## config.mk

```make
export PLATFORM = ihp-sg13g2
export DESIGN_NAME = delay_line_mc
export DESIGN_NICKNAME = d
export VERILOG_FILES = /design/src/rtl/delay_line_pkg.sv /design/src/rtl/delay_line_chan.sv /design/src/rtl/delay_line_mc.sv
export SDC_FILE = /design/constraint.sdc
export NUM_CORES = 2
export LEC_CHECK = 0
export ABC_AREA = 1
export BUFFER_PORTS_ARGS = -buffer_cell sg13g2_buf_4
export CORE_ASPECT_RATIO = 2
export CORE_MARGIN = 18
export CORE_UTILIZATION = 60
export CTS_BUF_LIST = sg13g2_buf_2
export DETAILED_ROUTE_END_ITERATION = 10
export PLACE_DENSITY = 0.8
export RECOVER_POWER = 25
export SLEW_MARGIN = 20
export SYNTH_ARGS = -nofsm -noshare
export SYNTH_HDL_FRONTEND = slang
export SYNTH_HIERARCHICAL = 1
export SYNTH_SLANG_ARGS = --single-unit
```

## constraint.sdc

```tcl
create_clock -name clk -period 12.1 [get_ports clk]
set_input_delay 1.815 -clock clk [delete_from_list [all_inputs] [get_ports clk]]
set_output_delay 1.815 -clock clk [all_outputs]
set_load 0.05 [all_outputs]
```

## src/rtl/delay_line_pkg.sv

```systemverilog
// delay_line_pkg: shared types, widths and channel-bus pack/unpack helpers for delay_line_mc
package delay_line_pkg;
  localparam int N_DEF = 16;
  localparam int DW_DEF = 24;
  localparam int CH_DEF = 2;
  typedef logic [$clog2(N_DEF)-1:0] ptr_t;
  function automatic int sum_width(input int dw, input int n);
    return dw + $clog2(n);
  endfunction
  localparam int SW_DEF = sum_width(DW_DEF, N_DEF);
  function automatic logic [CH_DEF*DW_DEF-1:0] pack_data(input logic signed [DW_DEF-1:0] s [CH_DEF]);
    logic [CH_DEF*DW_DEF-1:0] b;
    for (int c = 0; c < CH_DEF; c++) b[c*DW_DEF +: DW_DEF] = s[c];
    return b;
  endfunction
  function automatic logic signed [DW_DEF-1:0] unpack_data(input logic [CH_DEF*DW_DEF-1:0] b, input int c);
    return b[c*DW_DEF +: DW_DEF];
  endfunction
  function automatic logic signed [SW_DEF-1:0] unpack_sum(input logic [CH_DEF*SW_DEF-1:0] b, input int c);
    return b[c*SW_DEF +: SW_DEF];
  endfunction
endpackage

```

## src/rtl/delay_line_chan.sv

```systemverilog
// delay_line_chan: one channel's circular storage, two masked taps, D=1 bypass and running-sum registers
module delay_line_chan import delay_line_pkg::*; #(
  parameter int N = N_DEF,
  parameter int DATA_WIDTH = DW_DEF,
  parameter int SUM_WIDTH = sum_width(DW_DEF, N_DEF)
) (
  input  logic                        clk,
  input  logic                        rst,
  input  logic                        en,
  input  logic                        clr,
  input  logic [$clog2(N)-1:0]        wr_ptr,
  input  logic [$clog2(N)-1:0]        rd0,
  input  logic [$clog2(N)-1:0]        rd1,
  input  logic                        use0,
  input  logic                        use1,
  input  logic                        byp,
  input  logic signed [DATA_WIDTH-1:0] din,
  output logic signed [DATA_WIDTH-1:0] dout,
  output logic signed [SUM_WIDTH-1:0]  sum
);
  logic [DATA_WIDTH-1:0] mem [N];
  logic signed [DATA_WIDTH-1:0] tap0, tap1;
  always_comb begin
    tap0 = use0 ? mem[rd0] : '0;
    tap1 = byp ? din : use1 ? mem[rd1] : '0;
  end
  // taps read the pre-write contents, so tap D at wr_ptr still sees the oldest sample
  always_ff @(posedge clk)
    if (en && !rst) mem[wr_ptr] <= din;
  always_ff @(posedge clk)
    if (rst) begin
      dout <= '0;
      sum <= '0;
    end else if (en) begin
      dout <= tap1;
      sum <= (clr ? '0 : sum) + SUM_WIDTH'(din) - SUM_WIDTH'(tap0);
    end else if (clr) begin
      dout <= '0;
      sum <= '0;
    end
endmodule

```

## src/rtl/delay_line_mc.sv

```systemverilog
// delay_line_mc: multi-channel programmable-depth delay line with running sums over the last D samples
module delay_line_mc import delay_line_pkg::*; #(
  parameter int N = N_DEF,
  parameter int DATA_WIDTH = DW_DEF,
  parameter int CHANNELS = CH_DEF,
  parameter int SUM_WIDTH = sum_width(DATA_WIDTH, N)
) (
  input  logic                           clk,
  input  logic                           rst,
  input  logic                           en,
  input  logic [$clog2(N):0]             delay,
  input  logic [CHANNELS*DATA_WIDTH-1:0] data_in,
  output logic [CHANNELS*DATA_WIDTH-1:0] data_out,
  output logic [CHANNELS*SUM_WIDTH-1:0]  sum_out,
  output logic                           primed,
  output logic                           delay_err
);
  localparam int PW = $clog2(N);
  localparam int FW = PW + 1;
  localparam logic [FW-1:0] NF = FW'(N);
  logic [PW-1:0] wr_ptr, rd0, rd1;
  logic [FW-1:0] fill, delay_q, d_eff, f_eff, fill_nx;
  logic chg, use0, use1, byp;
  // a delay change takes effect before any sample accepted in the same cycle
  always_comb begin
    delay_err = delay == '0 || delay > NF;
    chg = !delay_err && delay != delay_q;
    d_eff = chg ? delay : delay_q;
    f_eff = chg ? '0 : fill;
    fill_nx = f_eff == NF ? NF : f_eff + 1'b1;
    use0 = f_eff >= d_eff;
    use1 = f_eff >= d_eff - 1'b1;
    byp = d_eff == FW'(1);
    rd0 = wr_ptr - d_eff[PW-1:0];
    rd1 = rd0 + 1'b1;
  end
  always_ff @(posedge clk)
    if (rst) begin
      wr_ptr <= '0;
      fill <= '0;
      delay_q <= NF;
      primed <= 1'b0;
    end else begin
      if (chg) delay_q <= delay;
      if (en) begin
        wr_ptr <= wr_ptr + 1'b1;
        fill <= fill_nx;
        primed <= fill_nx >= d_eff;
      end else if (chg) begin
        fill <= '0;
        primed <= 1'b0;
      end
    end
  for (genvar i = 0; i < CHANNELS; i++) begin : g_chan
    delay_line_chan #(.N(N), .DATA_WIDTH(DATA_WIDTH), .SUM_WIDTH(SUM_WIDTH)) u_chan (
      .clk(clk), .rst(rst), .en(en), .clr(chg),
      .wr_ptr(wr_ptr), .rd0(rd0), .rd1(rd1),
      .use0(use0), .use1(use1), .byp(byp),
      .din(data_in[i*DATA_WIDTH +: DATA_WIDTH]),
      .dout(data_out[i*DATA_WIDTH +: DATA_WIDTH]),
      .sum(sum_out[i*SUM_WIDTH +: SUM_WIDTH])
    );
  end
endmodule

```

# [Word level (Yosys, flattened, before mapping)]
# Memory sizes are Yosys's and may differ from the RTL's.
# Cells that the tools add are included.
[word_totals] ff_bits=119 mem_bits_rw=768 inputBits=56 output_inout_bits=106 elab_cells=54 memories=2
[classes] n_addsub=9 magnitude_cmp=4 n_eq_ne=3 n_mux=21 n_reduce_logical=7
[memory_table] memory="g_chan[0].u_chan.mem" depth=16 word_bits=24 read_ports=2 rd_clocked_by_memory_dff=0 write_ports=1 line_no="delay_line_chan.sv:21" text="logic [DATA_WIDTH-1:0] mem [N];"
[memory_table] memory="g_chan[1].u_chan.mem" depth=16 word_bits=24 read_ports=2 rd_clocked_by_memory_dff=0 write_ports=1 line_no="delay_line_chan.sv:21"
[ops] cell="$mux 24" n=9
[ops] cell="$mux 28" n=4
[ops] cell="$add 28x28->28" n=2
[ops] cell="$sub 28x28->28" n=2
[ops] cell="$mux 5" n=4
[ops] cell="$ge 5x5->1" n=3
[ops] cell="$add 4x1->4 const B" n=2
[ops] cell="$add 5x1->5 const B" n=1
[ops] cell="$eq 5x1->1 const B" n=1
[ops] cell="$eq 5x5->1 const B" n=1
[ops] cell="$gt 5x5->1 const B" n=1
[ops] cell="$logic_not 5->1" n=1
[ops] cell="$ne 5x5->1" n=1
[ops] cell="$sub 5x1->5 const B" n=1
[ops] cell="$mux 1" n=4
[ops] cell="$sub 4x4->4" n=1
[ops] cell="$logic_and 1x1->1" n=2
[ops] cell="$logic_not 1->1" n=2
[ops] cell="$reduce_bool 2->1" n=1
[ops] cell="$logic_or 1x1->1" n=1

# [Logic depth before layout (Yosys ltp)]
# An unclocked memory read counts as a cell.
[logic_depth] word_depth=11 depth_mapped=56 ltp_nobuf=52

# [By module]
# Netlist, hierarchy kept.
[by_module_without_submodules] module="delay_line_chan at g_chan[0].u_chan" instances=1 cells_each=3415 area_each_um2=47419.9 seq_area_each_um2=21359.1
[by_module_without_submodules] module="delay_line_chan at g_chan[1].u_chan" instances=1 cells_each=3423 area_each_um2=47176.7 seq_area_each_um2=21359.1
[by_module_without_submodules] module="delay_line_mc" instances=1 cells_each=197 area_each_um2=2313.2 seq_area_each_um2=734.8

# [Worst setup path after synthesis]
# Ideal clock, no wire load.
[synth_timing] kind="input -> register" from="in delay[2]" to="reg g_chan[0].u_chan.sum[27]" setup_time_ps=121 arrival_ps=5825 t_required_ps=11979 path_slack_ps=6154 path_stages=49 n_path_buf=3 cell_sequence="nor2_2 -> nand2_2 -> xnor2_1 -> inv_2 -> nand2_1 -> nand2_2 -> xnor2_1 -> nor2_1 -> a21oi_1 -> xor2_1 -> buf_16 -> inv_16 -> buf_16 -> buf_16 -> a21oi_1 -> o21ai_1 -> nand3_1 -> nand3_1 -> (+13 left out) -> nand3_1 -> nand2_2 -> nand3_1 -> nand2_2 -> nand3_1 -> nand2_2 -> nand3_1 -> nand2_2 -> nand2_2 -> nand2_2 -> nand2_2 -> nand2_2 -> nand2_2 -> nand2_2 -> nand2_2 -> nand3_1 -> nand3_1 -> a21oi_2"
[synth_between] elab_chain_cells=10 word_cells_on_any_way=16 cone_classes="3 x add/sub; 2 x order compare; 1 x eq/ne; 5 x mux; 4 x reduce/logical; 1 x memory"
[synth_lines] item="start, declared" line_no="delay_line_mc.sv:11" text="input logic [$clog2(N):0] delay,"
[synth_lines] item="$gt 5x5->1 / $logic_not 5->1 (equally long branches)" line_no="delay_line_mc.sv:26" text="delay_err = delay == '0 || delay > NF;"
[synth_lines] item="$logic_or 1x1->1 *" line_no="delay_line_mc.sv:26"
[synth_lines] item="via delay_err" line_no="delay_line_mc.sv:16" text="output logic delay_err"
[synth_lines] item="$logic_not 1->1 *" line_no="delay_line_mc.sv:27" text="chg = !delay_err && delay != delay_q;"
[synth_lines] item="$logic_and 1x1->1 *" line_no="delay_line_mc.sv:27"
[synth_lines] item="$mux 5 *"
[synth_lines] item="$sub 4x4->4 *" line_no="delay_line_mc.sv:34" text="rd0 = wr_ptr - d_eff[PW-1:0];"
[synth_lines] item="via rd0[2]" line_no="delay_line_mc.sv:21" text="logic [PW-1:0] wr_ptr, rd0, rd1;"
[synth_lines] item="$mem_v2 16x24 *"
[synth_lines] item="$mux 24 *" line_no="delay_line_chan.sv:24" text="tap0 = use0 ? mem[rd0] : '0;"
[synth_lines] item="$sub 28x28->28 *" line_no="delay_line_chan.sv:36" text="sum <= (clr ? '0 : sum) + SUM_WIDTH'(din) - SUM_WIDTH'(tap0);"
[synth_lines] item="$mux 28 *" line_no="delay_line_chan.sv:34" text="end else if (en) begin"
[synth_lines] item="end signal, assigned" line_no="delay_line_chan.sv:36"
[synth_lines] item="end, declared" line_no="delay_line_chan.sv:19" text="output logic signed [SUM_WIDTH-1:0] sum"
# Mark *: on every way through the listed nets, which the timed path passes. The rest lies on a longest branch.
# A chain may end at the register's enable or synchronous reset.

# [Worst setup path in the final report]
[layout_timing] from="in delay[1]" to="reg g_chan[0].u_chan.sum[26]"
[layout_between] elab_chain_cells=10 word_cells_on_any_way=16 cone_classes="3 x add/sub; 2 x order compare; 1 x eq/ne; 5 x mux; 4 x reduce/logical; 1 x memory"
[layout_lines] item="$gt 5x5->1 / $logic_not 5->1 (equally long branches)" line_no="delay_line_mc.sv:26"
[layout_lines] item="$logic_or 1x1->1" line_no="delay_line_mc.sv:26"
[layout_lines] item="$logic_not 1->1" line_no="delay_line_mc.sv:27"
[layout_lines] item="$logic_and 1x1->1" line_no="delay_line_mc.sv:27"
[layout_lines] item="$mux 5 *"
[layout_lines] item="$sub 4x4->4 *" line_no="delay_line_mc.sv:34"
[layout_lines] item="via rd0[2]" line_no="delay_line_mc.sv:21"
[layout_lines] item="$mem_v2 16x24 *"
[layout_lines] item="$mux 24 *" line_no="delay_line_chan.sv:24"
[layout_lines] item="$sub 28x28->28 *" line_no="delay_line_chan.sv:36"
[layout_lines] item="$mux 28 *" line_no="delay_line_chan.sv:34"
# Marks and branches as above.

==> results summary <==
The number of warnings issued by yosys came out at 5. The final reports fail on fanout limit. The post-detailed-route count of antenna-violating nets came out at 0. The netlist area before placement is a little under 0.1 sq mm. The count of unique library cells instantiated by Yosys is 37. The max-capacitance violation count came out at 0. The number of top-level pins is ~160. The count of state elements after synthesis came out at roughly 890. The worst-case headroom to the max-slew limit came out at 0.728.

IR analysis of the VDD net gives a maximum drop of between 1500 and 2000 uV. The number of max-fanout violations in the final report came to 1. The die boundary width is about 320 um. The data arrival at the endpoint of the critical path is between 8000 and 9000 ps. The placed wire-length estimate after detailed placement is 210000 um. The clock latency on the worst-skew pair is between 800 and 900 ps. The layout cell share with drive strength beyond 1 came out at 0.0615.

The total count of hold-check failures in the final report is 0. The first global-routing pass estimated approximately 380000 um of wire. The vertical extent of the die is 604 um. After global routing the overflow that remains totals 0. The final RePlAce weighted congestion is between 0.5 and 0.6. Among all stages on the critical path, the largest delay is contributed by xor2_1.

The count of instances resized after the clock tree is built came out at 0. The routed wirelength normalized by instance count is between 30 and 40 um. The final-layout setup total negative slack came out at 0 ps.

The cell that appears most often on the critical path is nand2_2. Dividing the detail-routed via count by the number of cells gives 6.65. STA classifies the critical path endpoint as a flop. The average instance in the mapped netlist occupies about 14 sq um. The H-tree was split into 5 levels. The row count came out at 150.

The pin slew with the least headroom to its limit is just under 700 ps. The initial core utilization is 0.603. The final period demand of the worst path is 7620 ps. After global routing, the most crowded layer is Metal2. TritonCTS built the clock tree. The initial antenna violation count is 1. The final clock period utilization by the worst path came out at 0.630.

Data on the critical path is required at its endpoint by approximately 13000 ps. The die outline area is around 0.19 sq mm. The cell sitting at the root of the clock tree is a buf_2. The final number of max-transition violations is 0.

After floorplanning, the core was sized to cover around 0.16 sq mm. The clock-pin slew reported for the worst setup and hold paths after clock tree synthesis is roughly 70 ps. The share of synthesized area occupied by flip-flops and latches is 0.448.

The final-report setup violation count is 0. Setup repair after global routing left no endpoint under its margin. Post-CTS timing repair inserted 0 buffers for setup. Fill cells in the final layout number between 8k and 9k. The worst setup path is launched from an input port. For this design the ratio of total power to cell area is approximately 72 mW/mm^2. For this run, the top clock speed supported by timing is around 0.13 GHz. For this run, design rule violations remaining after detail routing come to 0. The flow ran to the end, but the final reports show violations. Entering global routing, the biggest net connects 17 pins. The tree built by TritonCTS fans out to between 800 and 900 sinks. The number of buffers created by CTS came out at 235. The utilization after layout came out at 0.675. The number of nets in the layout came out at approximately 8.6k.

The number of DRC markers in iteration 0 came out at 6032. The maximum fanout along the worst path came out at 8. The analysis attributes to cell leakage a power of ~3.7 uW. The routing usage on Metal4 is 0.0661. The design received a total of 0 well taps at floorplan. The number of input and output port buffers inserted is around 160.

The stage delay of the slowest cell on the critical path is between 500 and 600 ps. The final route contains around 58k vias. The count of antenna diodes in the layout came out at 0. Across every metal layer, demand over resource in global routing totals 0.173. The hold-fix buffer count after cts is 0.

Clock skew on the completed layout was measured at between 50 and 60 ps. The type of the tightest min-delay check is reg2reg. The maximum root-to-sink buffer count is 4. For this run, the leading register cell type out of synthesis is dfrbpq_1. For this run, global-route usage on Metal2 was measured as 0.451.

The pre-antenna-repair detailed-routing pass consisted of 5 iterations. The post-synthesis instance total is about 7k. The area growth from synthesis to layout came out at 12.0%. The Metal3 routing resource usage after global routing is 0.209. The sum of routed wire length over all layers is roughly 260000 um. By startpoint and endpoint, the worst setup path is classified as in2reg. The number of global-route vias before repair came out at about 51k.
## worst max-delay path: cells and delay by family
kind	cells	cell delay, ps
AND/OR/NAND/NOR	36	3180
buffers and inverters	9	1740
XOR/XNOR	3	900
AO/OA/AOI/OAI	4	680
## cells by family (layout without fill, tap and decap cells)
logic type	count (synthesis)	after routing	share of synthesized area
buf+inv	1197	1935	0.0967
flops	887	887	0.448
compound gates	2612	2612	0.249
mux	7	7	0.00131
simple gates	2207	2207	0.186
xor+xnor	122	122	0.0183
other cells	3	887	0.000225
## cell usage after synthesis (2+ instances only)
master / number / share of area
a21o_1: 74 / 0.0097
a21oi_1: 871 / 0.082
a21oi_2: 7 / 0.0010
a22oi_1: 72 / 0.0081
and2_1: 23 / 0.0022
buf_1: 472 / 0.035
buf_16: 20 / 0.0094
buf_2: 49 / 0.0046
buf_4: 45 / 0.0067
buf_8: 26 / 0.0063
dfrbpq_1: 887 / 0.45
inv_1: 568 / 0.032
inv_16: 3 / 0.0011
inv_2: 7 / 0.00052
inv_4: 6 / 0.00067
mux2_1: 7 / 0.0013
nand2_1: 1064 / 0.080
nand2_2: 75 / 0.0084
nand2b_1: 46 / 0.0043
nand2b_2: 3 / 0.00045
nand3_1: 686 / 0.064
nand3b_1: 18 / 0.0024
nand4_1: 3 / 0.00034
nor2_1: 183 / 0.014
nor2_2: 10 / 0.0011
nor2b_1: 75 / 0.0070
nor2b_2: 5 / 0.00066
nor3_1: 13 / 0.0012
o21ai_1: 1586 / 0.15
or2_1: 2 / 0.00019
tiehi: 3 / 0.00022
xnor2_1: 103 / 0.015
xor2_1: 19 / 0.0028
## stage by stage
step           total power [uW]  instances  worst slack, ps  cell area [sq um]  hold slack (ps)
2_1_floorplan              6040       7919             6150             103000              268
3_3_place_gp               6600       8305             4110             106000              277
3_5_place_dp               6650       8305             3940             106000              281
4_1_cts                    7770       8657             4850             109000              296
5_1_grt                    8170       8657             4200             109000              307
6_report                   7860       8657             4480             109000              293
## placed cells by master, fill, tap and decap left out, drive strengths merged
cell type and instances:
or2 2, nand4 3, nand2 1139, a21o 75, inv 696, nor2 193, xnor2 103, and3 1
a21oi 878, a22oi 72, nand2b 49, mux2 7, o21ai 1586, nand3 686, nand3b 18, tiehi 887
nor2b 80, and2 23, dfrbpq 887, xor2 19, a221oi 1, buf 1239, nor3 13
## metal layers
metal / vias up / part of all wire / wire length, um
Metal1: 26600 / - / -
Metal2: 26300 / 0.47 / 125000
Metal3: 4521 / 0.34 / 90300
Metal4: 102 / 0.18 / 48500
Metal5: - / 0.0023 / 598
## final timing paths
kind | from | endpoint | slack (ps) | cells after the start
max | delay[1] | g_chan[0].u_chan/sum[26] | 4480 | 52
min | g_chan[0].u_chan/mem[9][6] | g_chan[0].u_chan/mem[9][6] | 290 | 2
max reg2reg | delay_q[0] | g_chan[0].u_chan/sum[26] | 5500 | 51
min reg2reg | g_chan[0].u_chan/mem[9][6] | g_chan[0].u_chan/mem[9][6] | 290 | 2
## flip-flops by register name, summed over array words and instances (netlist names)
| signal | flops |
|---|---|
| g_chan.u_chan/mem | 768 |
| g_chan.u_chan/dout | 48 |
| g_chan.u_chan/sum | 56 |
| delay_q | 5 |
| wr_ptr | 4 |
| fill | 5 |
| primed | 1 |
## final cells by class
type,count,area (sq um),share of cell area
Multi-Input combinational cell,4948,44000,0.406
Sequential cell,887,43500,0.400
Timing Repair Buffer,998,8400,0.0774
Tie cell,887,6440,0.0593
Inverter,585,3330,0.0307
Clock buffer,241,2190,0.0202
Clock inverter,111,655,0.00604
## where the power goes
part | internal [uW] | switching [uW]
combinational | 730 | 1610
sequential | 4220 | 103
clock | 426 | 776
total | 5370 | 2490
(Power assumes the default switching activity.)
